$ cat src/rtl/fifo_write_arbiter.sv
//------------------------------------------------------------------------------
// Module  : fifo_write_arbiter
// Brief   : Round-robin write arbiter sharing one FIFO write port between
//           NUM_REQ producers, with a bounded burst length per grant and
//           backpressure from the FIFO full flag.
// Revision: 1.0 - initial release
//------------------------------------------------------------------------------
`default_nettype none

module fifo_write_arbiter #(
    parameter int FIFO_width = 32,
    parameter int NUM_REQ    = 4,
    parameter int MAX_BURST  = 4,
    localparam int GRANT_W   = (NUM_REQ > 1) ? $clog2(NUM_REQ) : 1
) (
    input  logic                          clk,
    input  logic                          reset,
    input  logic                          enable,
    input  logic [NUM_REQ-1:0]            req,
    input  logic [NUM_REQ*FIFO_width-1:0] reqData,
    output logic [NUM_REQ-1:0]            ack,
    input  logic                          fifoFull,
    output logic                          fifoWriteEnable,
    output logic [FIFO_width-1:0]         fifoDataIn,
    output logic [GRANT_W-1:0]            grantId,
    output logic                          busy
);

    localparam int CNT_W = $clog2(MAX_BURST + 1);
    // Count value held while the final word of a full-length burst is offered
    localparam logic [CNT_W-1:0] LAST_CNT = CNT_W'(MAX_BURST - 1);

    typedef enum logic [0:0] {
        IDLE  = 1'b0,
        BURST = 1'b1
    } state_t;

    state_t               state;
    logic [GRANT_W-1:0]   last_grant;
    logic [CNT_W-1:0]     burst_cnt;

    logic                 found;
    logic [GRANT_W-1:0]   winner;
    logic [GRANT_W-1:0]   idx;
    logic                 xfer;
    logic                 burst_done;
    logic [FIFO_width-1:0] words [NUM_REQ];

    // Split the flat producer bus into per-producer words
    for (genvar g = 0; g < NUM_REQ; g++) begin : g_unpack
        assign words[g] = reqData[g*FIFO_width +: FIFO_width];
    end

    // Round-robin search: first requester strictly after last_grant, wrapping,
    // so the producer that just finished is considered last.
    always_comb begin
        found  = 1'b0;
        winner = '0;
        idx    = '0;
        for (int k = 1; k <= NUM_REQ; k++) begin
            idx = GRANT_W'((int'(last_grant) + k) % NUM_REQ);
            if (!found && req[idx]) begin
                found  = 1'b1;
                winner = idx;
            end
        end
    end

    // A word moves only in BURST, while enabled, requested and not blocked;
    // reset gates it so the write strobe drops the instant reset asserts.
    assign xfer       = reset && enable && (state == BURST) && req[grantId] && !fifoFull;
    assign burst_done = (xfer && (burst_cnt == LAST_CNT)) || !req[grantId];

    assign fifoWriteEnable = xfer;
    assign ack             = xfer ? (NUM_REQ'(1) << grantId) : '0;
    assign fifoDataIn      = (reset && (state == BURST)) ? words[grantId] : '0;
    assign busy            = (state == BURST);

    // Arbitration / burst FSM; everything freezes while enable is low
    always_ff @(posedge clk or negedge reset) begin
        if (!reset) begin
            state      <= IDLE;
            grantId    <= '0;
            last_grant <= GRANT_W'(NUM_REQ - 1);
            burst_cnt  <= '0;
        end else if (enable) begin
            case (state)
                IDLE: begin
                    if (found) begin
                        grantId   <= winner;
                        burst_cnt <= '0;
                        state     <= BURST;
                    end
                end
                BURST: begin
                    if (xfer) begin
                        burst_cnt <= burst_cnt + 1'b1;
                    end
                    if (burst_done) begin
                        last_grant <= grantId;
                        state      <= IDLE;
                    end
                end
                default: begin
                    state <= IDLE;
                end
            endcase
        end
    end

endmodule

`default_nettype wire

$ cat config.mk
export PLATFORM = ihp-sg13g2
export DESIGN_NAME = fifo_write_arbiter
export DESIGN_NICKNAME = d
export VERILOG_FILES = /design/src/rtl/fifo_write_arbiter.sv
export SDC_FILE = /design/constraint.sdc
export NUM_CORES = 1
export LEC_CHECK = 0
export BUFFER_PORTS_ARGS = -buffer_cell sg13g2_buf_1
export CAP_MARGIN = 15
export CORE_ASPECT_RATIO = 1.2
export CORE_MARGIN = 20
export CORE_UTILIZATION = 39
export CTS_BUF_LIST = sg13g2_buf_16
export CTS_CLUSTER_SIZE = 5
export DETAILED_ROUTE_END_ITERATION = 6
export HOLD_SLACK_MARGIN = 0.1
export MAX_ROUTING_LAYER = Metal4
export PLACE_DENSITY = 0.84
export SYNTH_ARGS = -nofsm -noshare
export SYNTH_HDL_FRONTEND = slang
export SYNTH_SLANG_ARGS = --single-unit
$ cat constraint.sdc
create_clock -name clk -period 1.2 [get_ports clk]
set_input_delay 0.06 -clock clk [delete_from_list [all_inputs] [get_ports clk]]
set_output_delay 0.06 -clock clk [all_outputs]
set_load 0.01 [all_outputs]
==> results of run 1 <==
## kinds of logic (layout without fill, tap and decap cells)
| group | after synthesis | after routing | synth area share |
|---|---|---|---|
| AOI/OAI and AO/OA | 10 | 10 | 0.0410 |
| buffers and inverters | 17 | 205 | 0.0612 |
| DFF | 8 | 8 | 0.150 |
| muxes | 38 | 38 | 0.516 |
| and+or+nand+nor | 61 | 61 | 0.231 |
## synthesized netlist by cell type
cell,n,area (um2)
nand2b_1,3,27.2
nor2b_1,3,27.2
nor2_2,1,10.9
mux4_1,33,1260
dfrbpq_1,8,392
nand4_1,2,21.8
a21oi_1,1,9.07
nor3_2,2,32.7
nand3b_1,2,25.4
or2_1,1,9.07
inv_1,5,27.2
o21ai_1,4,36.3
a21o_1,4,50.8
nand2_1,2,14.5
and3_1,1,12.7
mux2_1,5,90.7
and2_1,33,299
buf_1,7,50.8
buf_16,1,45.4
a22oi_1,1,10.8
and4_1,4,58.1
buf_2,4,36.3
nand3_1,1,9.07
nor4_1,2,21.8
and3_2,1,12.7
nor2_1,3,21.8
## worst max-delay path: cells and delay by family (launching register included)
| family | cells | cell delay (ns) |
|---|---|---|
| DFF | 1 | 0.21 |
| and+or+nand+nor | 1 | 0.08 |
| muxes | 1 | 0.25 |
| buffers and inverters | 3 | 0.44 |
## registers in the layout (all words and copies together), names as in the netlist
signal,cells
burst_cnt,3
busy,1
grantId,2
last_grant,2
## per-stage QoR
stage | instance area, um2 | hold slack (ns) | power (W) | instances
2_1_floorplan | 2610 | 0.157 | 0.00251 | 134
3_3_place_gp | 3940 | 0.296 | 0.00299 | 319
3_5_place_dp | 3940 | 0.299 | 0.00306 | 319
4_1_cts | 4080 | 0.172 | 0.00352 | 322
5_1_grt | 4100 | 0.177 | 0.00370 | 322
6_report | 4100 | 0.177 | 0.00353 | 322
## routing by layer
layer   track usage  up-vias
Metal5            -        -
Metal1            -      941
Metal4            0        0
Metal2        0.242      788
Metal3        0.132       33
## final timing paths
kind	from	to	slack, ns	cells after the start
worst max-delay path	grantId[0]	fifoDataIn[15]	0.04	5
worst min-delay path	reset	grantId[0]	0.18	1
worst max register to register	busy	last_grant[1]	0.15	4
worst min register to register	burst_cnt[2]	burst_cnt[2]	0.32	1
max in group asynchronous	reset	burst_cnt[1]	0.76	2
min in group clk	fifoFull	burst_cnt[1]	0.27	5
## power breakdown
part	switching, W	total (W)	internal (W)
combinational	0.000925	0.00246	0.00153
sequential	0.0000890	0.000623	0.000534
clock	0.0000918	0.000455	0.000363
total	0.00111	0.00353	0.00243
## final cells by class
cell class,count,area [um2],area share
multi-input cells,109,2060,0.502
repair buffers,197,1480,0.362
flip-flops and latches,8,392,0.0956
clock buffers,3,136,0.0332
inverters,5,27.2,0.00664
## timing repair
action,in CTS,in global routing
hold endpoints to repair,0,0
setup endpoints to repair,0,9
gates resized for setup,0,3
==> summary.md, run 1 <==
| Metric | Value |
|---|---|
| ANT cells | `0` |
| Number of synthesized register bits | `8` |
| Final core occ | `0.634` |
| Crit. End Element | `output port` |
| Crit Path Category | `reg -> out` |
| Crit path max fanout | `8` |
| Most Frequent Cell on Critical Path | `buf_4` |
| Sink count of the clock tree | `8` |
| Wire length of the first global-routing pass | `14.4 mm` |
| Root Buffer Master | `buf_16` |
| Highest achievable clock rate | `0.865 GHz` |
| Number of well taps | `0` |
| Seq/Total Area, Yosys | `0.150` |
| Worst setup timing slack at the placement stage | `0.156 ns` |
| # IOs | `176` |
| Cells traversed along the worst timing path | `buf_4 -> buf_4 -> mux4_1 -> and2_1 -> buf_1` |
| Minimum setup slack in the final design | `approximately 0.044 ns` |
| Result of the run | `complete, no violations` |
| Most common cell after layout, fill and taps aside | `buf_1` |
| Vias | `between 1500 and 2000` |
| Minimum clock period after layout | `around 1.2 ns` |
| Clock transition at the register clock pins on the worst setup and hold paths after CTS | `about 0.02 ns` |
| Leakage power figure | `around 170 nW` |
| Yosys cell types | `26` |
| Global-route usage over all layers | `0.125` |
| Cell area after technology mapping | `roughly 0.0026 mm2` |
| Setup clock skew after layout | `0.000160 ns` |
| Number of antenna violations at the first check in global routing | `0` |
| Setup repair after global routing missed its margin | `no` |
| HPWL after detailed placement | `a little under 10 mm` |
| Mean cell area of the mapped netlist | `slightly below 20 um2` |
| CTS max path bufs | `2` |
| Final critical-path share of the clock period | `0.964` |
| Max-fanout violation count | `0` |
| Final slew viol count | `0` |
| Peak supply drop | `0.00778 V` |
| Maximum single-stage delay on the critical path | `0.25 ns` |
| WL/cell | `~34 um` |
| Highest-count cells in the layout ignoring fill and taps | `buf_1, and2_1, mux4_1, dfrbpq_1` |
| Highest metal used | `Metal4` |
| Final Routed Wirelength | `10.8 mm` |
| Global route overflow | `0` |
| Fraction of final layout cells with drive strength greater than 1 | `0.0466` |
| Worst setup SP type | `flop` |
| Placer Congestion | `around 0.7` |
| Quantity of I/O buffers inserted on ports | `roughly 180` |
| Yosys warning count | `1` |
| Worst endpoint required time | `1.14 ns` |
| Clock buffers created by TritonCTS | `3` |
| Number of levels in the clock H-tree | `1` |
| Average vias per placed instance | `roughly 5.5` |
| Vias in the first global route | `roughly 1800` |
| Hold Fails Final Rpt | `0` |
| Metal2 wire length | `between 5 and 6 mm` |
| Later-pin clock latency in the skew report | `about 0.12 ns` |
| CTS Hold Buffers Added | `0` |
| Setup TNS after final layout | `0 ns` |
| Signal arrival time at the worst endpoint | `approximately 1.1 ns` |
| Starting DRT DRC Count | `between 70 and 80` |
| Pwr Density | `roughly 860 mW/mm2` |
| Slowest-stage cell, CP | `mux4_1` |
| Synth Net Count | `270` |
| Placeable core area | `roughly 0.0065 mm2` |
| CTS tree | `built` |
| Worst min path class | `in -> async` |
| Pin count of the biggest net entering global routing | `9` |
| Worst max-slew margin expressed relative to the limit | `0.889` |
| Die width | `approximately 110 um` |
| Number of search-and-repair iterations in the first detailed-routing pass | `4` |
| Detailed-route DRC error count | `0` |
| Initial cell density of the core | `0.404` |
| Number of inserted filler cells in the final layout | `approximately 370` |
| Routed wl Metal4 | `between 150 and 200 um` |
| Post-DRT Antenna Nets | `0` |
| Count of max-cap constraint violations | `0` |
| Layout Area Growth over Synthesis | `57.0%` |
| Total of endpoints with negative setup slack in the final report | `0` |
| Synthesized instance count | `134` |
| Setup repair bufs after CTS | `0` |
| Fin nets | `between 400 and 500` |
| Total number of placement rows | `23` |
| Detail Route Metal3 WL | `roughly 4.8 mm` |
| Floorplan die height | `approximately 130 um` |
| Tightest Pin Transition | `roughly 0.28 ns` |
| Full die area | `0.0149 mm2` |
Note: power is estimated with default switching activity, not from simulation.
==> inputs of run 2 (changes only) <==
--- a/config.mk
+++ b/config.mk
@@ -13,8 +13,8 @@
 export CTS_BUF_LIST = sg13g2_buf_16
 export CTS_CLUSTER_SIZE = 5
 export DETAILED_ROUTE_END_ITERATION = 6
+export GPL_TIMING_DRIVEN = 0
 export HOLD_SLACK_MARGIN = 0.1
-export MAX_ROUTING_LAYER = Metal4
 export PLACE_DENSITY = 0.84
 export SYNTH_ARGS = -nofsm -noshare
 export SYNTH_HDL_FRONTEND = slang
==> summary.md, run 2 (same netlist as run 1, synthesis figures left out) <==
| Metric | Value |
|---|---|
| Tightest Pin Transition | `0.290 ns` |
| WL/cell | `between 30 and 40 um` |
| Wire length of the first global-routing pass | `14.2 mm` |
| Number of search-and-repair iterations in the first detailed-routing pass | `4` |
| Fin nets | `approximately 460` |
| Most common cell after layout, fill and taps aside | `buf_1` |
| Registers with the most flip-flops | `burst_cnt x3, grantId x2, last_grant x2` |
| Global-route usage over all layers | `0.0880` |
| Crit path max fanout | `8` |
| Layout Area Growth over Synthesis | `62.9%` |
| Final instance area | `between 0.004 and 0.005 mm2` |
| CTS max path bufs | `2` |
| Number of levels in the clock H-tree | `1` |
| Final slew viol count | `0` |
| Vias | `1764` |
| Max-fanout violation count | `0` |
| CTS Hold Buffers Added | `0` |
| Setup repair after global routing missed its margin | `no` |
| Fraction of final layout cells with drive strength greater than 1 | `0.0895` |
| Global route overflow | `0` |
| Starting DRT DRC Count | `a little under 70` |
| Initial cell density of the core | `0.404` |
| Pwr Density | `a little under 900 mW/mm2` |
| Placeable core area | `about 0.0065 mm2` |
| Count of placed standard cells in the final layout, fillers left out | `around 320` |
| Area of all sequential standard cells | `approximately 400 um2` |
| Slowest-stage cell, CP | `mux4_1` |
| Pin count of the biggest net entering global routing | `9` |
| Later-pin clock latency in the skew report | `~0.12 ns` |
| Quantity of I/O buffers inserted on ports | `between 150 and 200` |
| Number of antenna violations at the first check in global routing | `0` |
| Final Total Pwr | `~0.0038 W` |
| Die width | `about 110 um` |
| Cells traversed along the worst timing path | `buf_16 -> buf_8 -> buf_2 -> buf_8 -> mux4_1 -> and2_1 -> buf_1` |
| WHS | `about 0.15 ns` |
| Floorplan die height | `around 130 um` |
| HPWL after detailed placement | `around 9.6 mm` |
| Register with the highest flop count | `burst_cnt` |
| Root Buffer Master | `buf_16` |
| Total placed instance area | `a little under 0.004 mm2` |
| Total of endpoints with negative setup slack in the final report | `0` |
| Minimum clock period after layout | `1.15 ns` |
| Full die area | `0.0149 mm2` |
| Highest-count cells in the layout ignoring fill and taps | `buf_1, and2_1, mux4_1, buf_2, buf_8` |
| CTS tree | `built` |
| Clock buffers created by TritonCTS | `3` |
| Number of well taps | `0` |
| ANT cells | `0` |
| Result of the run | `complete, no violations` |
| Leakage power figure | `around 170 nW` |
| Clock transition at the register clock pins on the worst setup and hold paths after CTS | `~0.02 ns` |
| Sink count of the clock tree | `8` |
| Worst endpoint required time | `approximately 1.1 ns` |
| Worst setup SP type | `flop` |
| Average vias per placed instance | `~5.4` |
| Worst min path class | `in -> async` |
| Setup clock skew after layout | `between 0.0009 and 0.001 ns` |
| Number of inserted filler cells in the final layout | `around 330` |
| Detailed-route DRC error count | `0` |
| Setup TNS after final layout | `0 ns` |
| Total number of placement rows | `23` |
| Crit. End Element | `output port` |
| Area used by multi-input combinational logic | `~0.0021 mm2` |
| Worst max-slew margin expressed relative to the limit | `0.884` |
| Count of max-cap constraint violations | `0` |
| Final Routed Wirelength | `between 10 and 15 mm` |
| Peak supply drop | `~0.0097 V` |
| Final critical-path share of the clock period | `0.955` |
| Post-DRT Antenna Nets | `0` |
| Placer Congestion | `0.556` |
| Vias in the first global route | `around 1900` |
| Hold Fails Final Rpt | `0` |
| Number of flip-flops in the largest register | `3` |
| # IOs | `176` |
| Signal arrival time at the worst endpoint | `about 1.1 ns` |
| Crit Path Category | `reg -> out` |
| Most Frequent Cell on Critical Path | `buf_8` |
| Maximum single-stage delay on the critical path | `~0.22 ns` |
| Highest achievable clock rate | `just under 0.9 GHz` |
| DP Cell Count | `~320` |
run 2: changes by cell type in the layout (fill, tap and decap cells not counted), sizes merged:
| cell | delta |
|---|---|
| buf | +2 |
run 2: repair_timing:
item	in CTS	in global routing
setup buffers	0	0
endpoints found under the setup margin	42	32
resized for setup	28	6
run 2: critical path, delay by kind of cell (launching register included):
kind | cells | cell delay [ns]
simple gates | 1 | 0.08
buf+inv | 5 | 0.46
flops | 1 | 0.20
mux | 1 | 0.22
run 2: path summary, 6_finish.rpt:
kind / from / endpoint / slack (ns) / cells after the start
worst max-delay path: grantId[0] / fifoDataIn[1] / 0.05 / 7
worst min-delay path: reset / burst_cnt[2] / 0.15 / 1
worst max register to register: grantId[0] / burst_cnt[2] / 0.07 / 6
worst min register to register: burst_cnt[2] / burst_cnt[2] / 0.32 / 1
max in group asynchronous: reset / last_grant[0] / 0.86 / 2
min in group clk: req[2] / grantId[1] / 0.27 / 4
run 2: metrics by stage:
step                      worst slack, ns   util
after floorplan                     0.168      -
after global placement              0.103  0.600
after detailed placement           -0.455  0.613
after CTS                        0.000779  0.654
after global routing              0.00446  0.658
final                              0.0540  0.658
run 2: final cells by class:
type	count	share of cell area
flip-flops and latches	8	0.0930
repair buffers	187	0.345
clock buffers	3	0.0320
plain buffers	12	0.0392
inverters	5	0.00640
multi-input cells	109	0.484
run 2: layer usage:
layer	GRT usage	wire [um]
Metal5	0	0
Metal4	0.00370	158
Metal3	0.134	4740
Metal2	0.222	5550
run 2: report_power, final:
part	switching, W	internal, W	total (W)
Clock	0.0000908	0.000363	0.000454
Combinational	0.000950	0.00172	0.00267
Sequential	0.0000874	0.000541	0.000628
Total	0.00113	0.00263	0.00376
==> inputs of run 3 (changes only) <==
--- a/config.mk
+++ b/config.mk
@@ -9,13 +9,13 @@
 export CAP_MARGIN = 15
 export CORE_ASPECT_RATIO = 1.2
 export CORE_MARGIN = 20
-export CORE_UTILIZATION = 39
+export CORE_UTILIZATION = 42
 export CTS_BUF_LIST = sg13g2_buf_16
 export CTS_CLUSTER_SIZE = 5
 export DETAILED_ROUTE_END_ITERATION = 6
 export GPL_TIMING_DRIVEN = 0
 export HOLD_SLACK_MARGIN = 0.1
-export PLACE_DENSITY = 0.84
+export PLACE_DENSITY = 0.89
 export SYNTH_ARGS = -nofsm -noshare
 export SYNTH_HDL_FRONTEND = slang
 export SYNTH_SLANG_ARGS = --single-unit
==> constraint.sdc (replaced) <==
create_clock -name clk -period 1.38 [get_ports clk]
set_input_delay 0.069 -clock clk [delete_from_list [all_inputs] [get_ports clk]]
set_output_delay 0.069 -clock clk [all_outputs]
set_load 0.01 [all_outputs]
==> summary.md, run 3 (same netlist as run 1, synthesis figures left out) <==
| Metric | Value |
|---|---|
| Crit. Startpoint | `grantId[0]` |
| CTS Hold Buffers Added | `0` |
| Detail Route Metal3 WL | `approximately 4.7 mm` |
| ANT cells | `0` |
| Tightest Pin Transition | `around 0.27 ns` |
| Clock buffers created by TritonCTS | `3` |
| Register with the highest flop count | `burst_cnt` |
| Layout Area Growth over Synthesis | `59.3%` |
| Post-DRT Antenna Nets | `0` |
| Registers with the most flip-flops | `burst_cnt x3, grantId x2, last_grant x2` |
| Global-route usage over all layers | `0.0984` |
| Die width | `112 um` |
| Number of levels in the clock H-tree | `1` |
| Full die area | `around 0.014 mm2` |
| Count of placed standard cells in the final layout, fillers left out | `approximately 320` |
| Crit path max fanout | `8` |
| CTS max path bufs | `2` |
| HPWL after detailed placement | `~9.7 mm` |
| Detailed-route DRC error count | `0` |
| Worst min path class | `in -> async` |
| Number of inserted filler cells in the final layout | `284` |
| Root Buffer Master | `buf_16` |
| Part of the power in registers | `0.174` |
| Total number of placement rows | `22` |
| Final Routed Wirelength | `approximately 11 mm` |
| Switching part of the total power | `0.307` |
| Final slew viol count | `0` |
| Leakage power figure | `about 140 nW` |
| Floorplan die height | `between 100 and 150 um` |
| DP Cell Count | `321` |
| Minimum clock period after layout | `about 1.3 ns` |
| CTS tree | `built` |
| Max-fanout violation count | `0` |
| Final critical-path share of the clock period | `0.954` |
| Combinational share of power | `0.700` |
| Result of the run | `complete, no violations` |
| Number of antenna violations at the first check in global routing | `0` |
| Peak supply drop | `0.00675 V` |
| Placer Congestion | `0.656` |
| Number of well taps | `0` |
| Worst setup SP type | `flop` |
| Pint | `0.00217 W` |
| Most common cell after layout, fill and taps aside | `buf_1` |
| Routed wl Metal4 | `about 190 um` |
| Starting DRT DRC Count | `68` |
| Worst endpoint required time | `between 1 and 1.5 ns` |
| Later-pin clock latency in the skew report | `roughly 0.12 ns` |
| Launching point of the worst reg2reg path | `grantId[0]` |
| Initial cell density of the core | `0.439` |
| Pin count of the biggest net entering global routing | `9` |
| Count of max-cap constraint violations | `0` |
| Quantity of I/O buffers inserted on ports | `175` |
| Pwr Density | `~750 mW/mm2` |
| Crit. End Element | `output port` |
| Number of flip-flops in the largest register | `3` |
| Setup repair after global routing missed its margin | `no` |
| Total of endpoints with negative setup slack in the final report | `0` |
| Placeable core area | `slightly below 0.006 mm2` |
| # IOs | `roughly 180` |
| Net Switching | `between 0.0009 and 0.001 W` |
| Hold Fails Final Rpt | `0` |
| Wire length of the first global-routing pass | `~15 mm` |
| Clock transition at the register clock pins on the worst setup and hold paths after CTS | `around 0.020 ns` |
| Final Total Pwr | `approximately 0.0031 W` |
| WL/cell | `around 33 um` |
| Vias in the first global route | `between 1500 and 2000` |
| Number of search-and-repair iterations in the first detailed-routing pass | `4` |
| Highest-count cells in the layout ignoring fill and taps | `buf_1, and2_1, mux4_1, buf_2, dfrbpq_1` |
| Crit Path Category | `reg -> out` |
| Highest achievable clock rate | `0.759 GHz` |
| Part of the total power dissipated in the clock network | `0.127` |
| Fraction of final layout cells with drive strength greater than 1 | `0.0617` |
| Metal2 wire length | `around 5.7 mm` |
| Global route overflow | `0` |
| Sink count of the clock tree | `8` |
| Setup clock skew after layout | `between 0.0005 and 0.0006 ns` |
| Signal arrival time at the worst endpoint | `1.25 ns` |
| Worst max-slew margin expressed relative to the limit | `0.891` |
| Fin nets | `462` |
| Vias | `1819` |
| Average vias per placed instance | `5.61` |
run 3: cell types whose count changed in the layout (fill, tap and decap cells not counted):
cell / previous run / this run
buf_1: 179 / 186
buf_2: 9 / 8
buf_4: 3 / 2
buf_8: 7 / 2
dfrbpq_1: 6 / 8
dfrbpq_2: 2 / 0
run 3: layout make-up:
cell class / instances / area, um2 / share of cell area
Buffer: 12 / 132 / 0.0318
Clock buffer: 3 / 136 / 0.0327
Inverter: 5 / 27.2 / 0.00654
Multi-Input combinational cell: 109 / 2060 / 0.495
Sequential cell: 8 / 392 / 0.0942
Timing Repair Buffer: 187 / 1410 / 0.339
run 3: timing repair:
item | CTS | global route
gates cloned | 0 | 0
resized for setup | 11 | 3
setup endpoints to repair | 35 | 23
setup buffers | 0 | 0
run 3: per-layer routing:
layer	share of wire	global-route usage	up-vias
Metal1	-	-	949
Metal2	0.54	0.267	830
Metal3	0.44	0.143	40
Metal4	0.018	0	0
Metal5	0	0	-
run 3: metrics by stage:
step | worst slack (ns) | hold slack, ns | utilization | cell area, um2 | TNS, ns
after detailed placement | -0.291 | 0.277 | 0.667 | 3970 | -5.25
after CTS | 0.00232 | 0.154 | 0.696 | 4140 | 0
after floorplan | 0.348 | 0.166 | - | 2610 | 0
after global routing | 0.00712 | 0.171 | 0.699 | 4160 | 0
after global placement | 0.271 | 0.314 | 0.653 | 3880 | 0
final | 0.0633 | 0.162 | 0.699 | 4160 | 0
run 3: path summary, 6_finish.rpt:
check,end,slack (ns),cells after the start
max,fifoDataIn[18],0.06,7
min,burst_cnt[2],0.16,1
max reg2reg,burst_cnt[2],0.15,6
min reg2reg,burst_cnt[2],0.32,1
max in group asynchronous,busy,0.94,2
min in group clk,busy,0.26,4
run 3: worst max-delay path: stages (launching register included):
cell and delay [ns]:
dfrbpq_1 0.22, buf_16 0.10, buf_4 0.13, buf_2 0.14
buf_8 0.12, mux4_1 0.23, and2_1 0.10, buf_1 0.09
run 3: power groups by stage:
stage               Combinational (W)  Clock [W]  Sequential, W
floorplan                     0.00165          0       0.000535
global placement              0.00204          0       0.000542
detailed placement            0.00214          0       0.000544
CTS                           0.00218   0.000400       0.000543
global route                  0.00232   0.000409       0.000553
finish                        0.00219   0.000398       0.000544
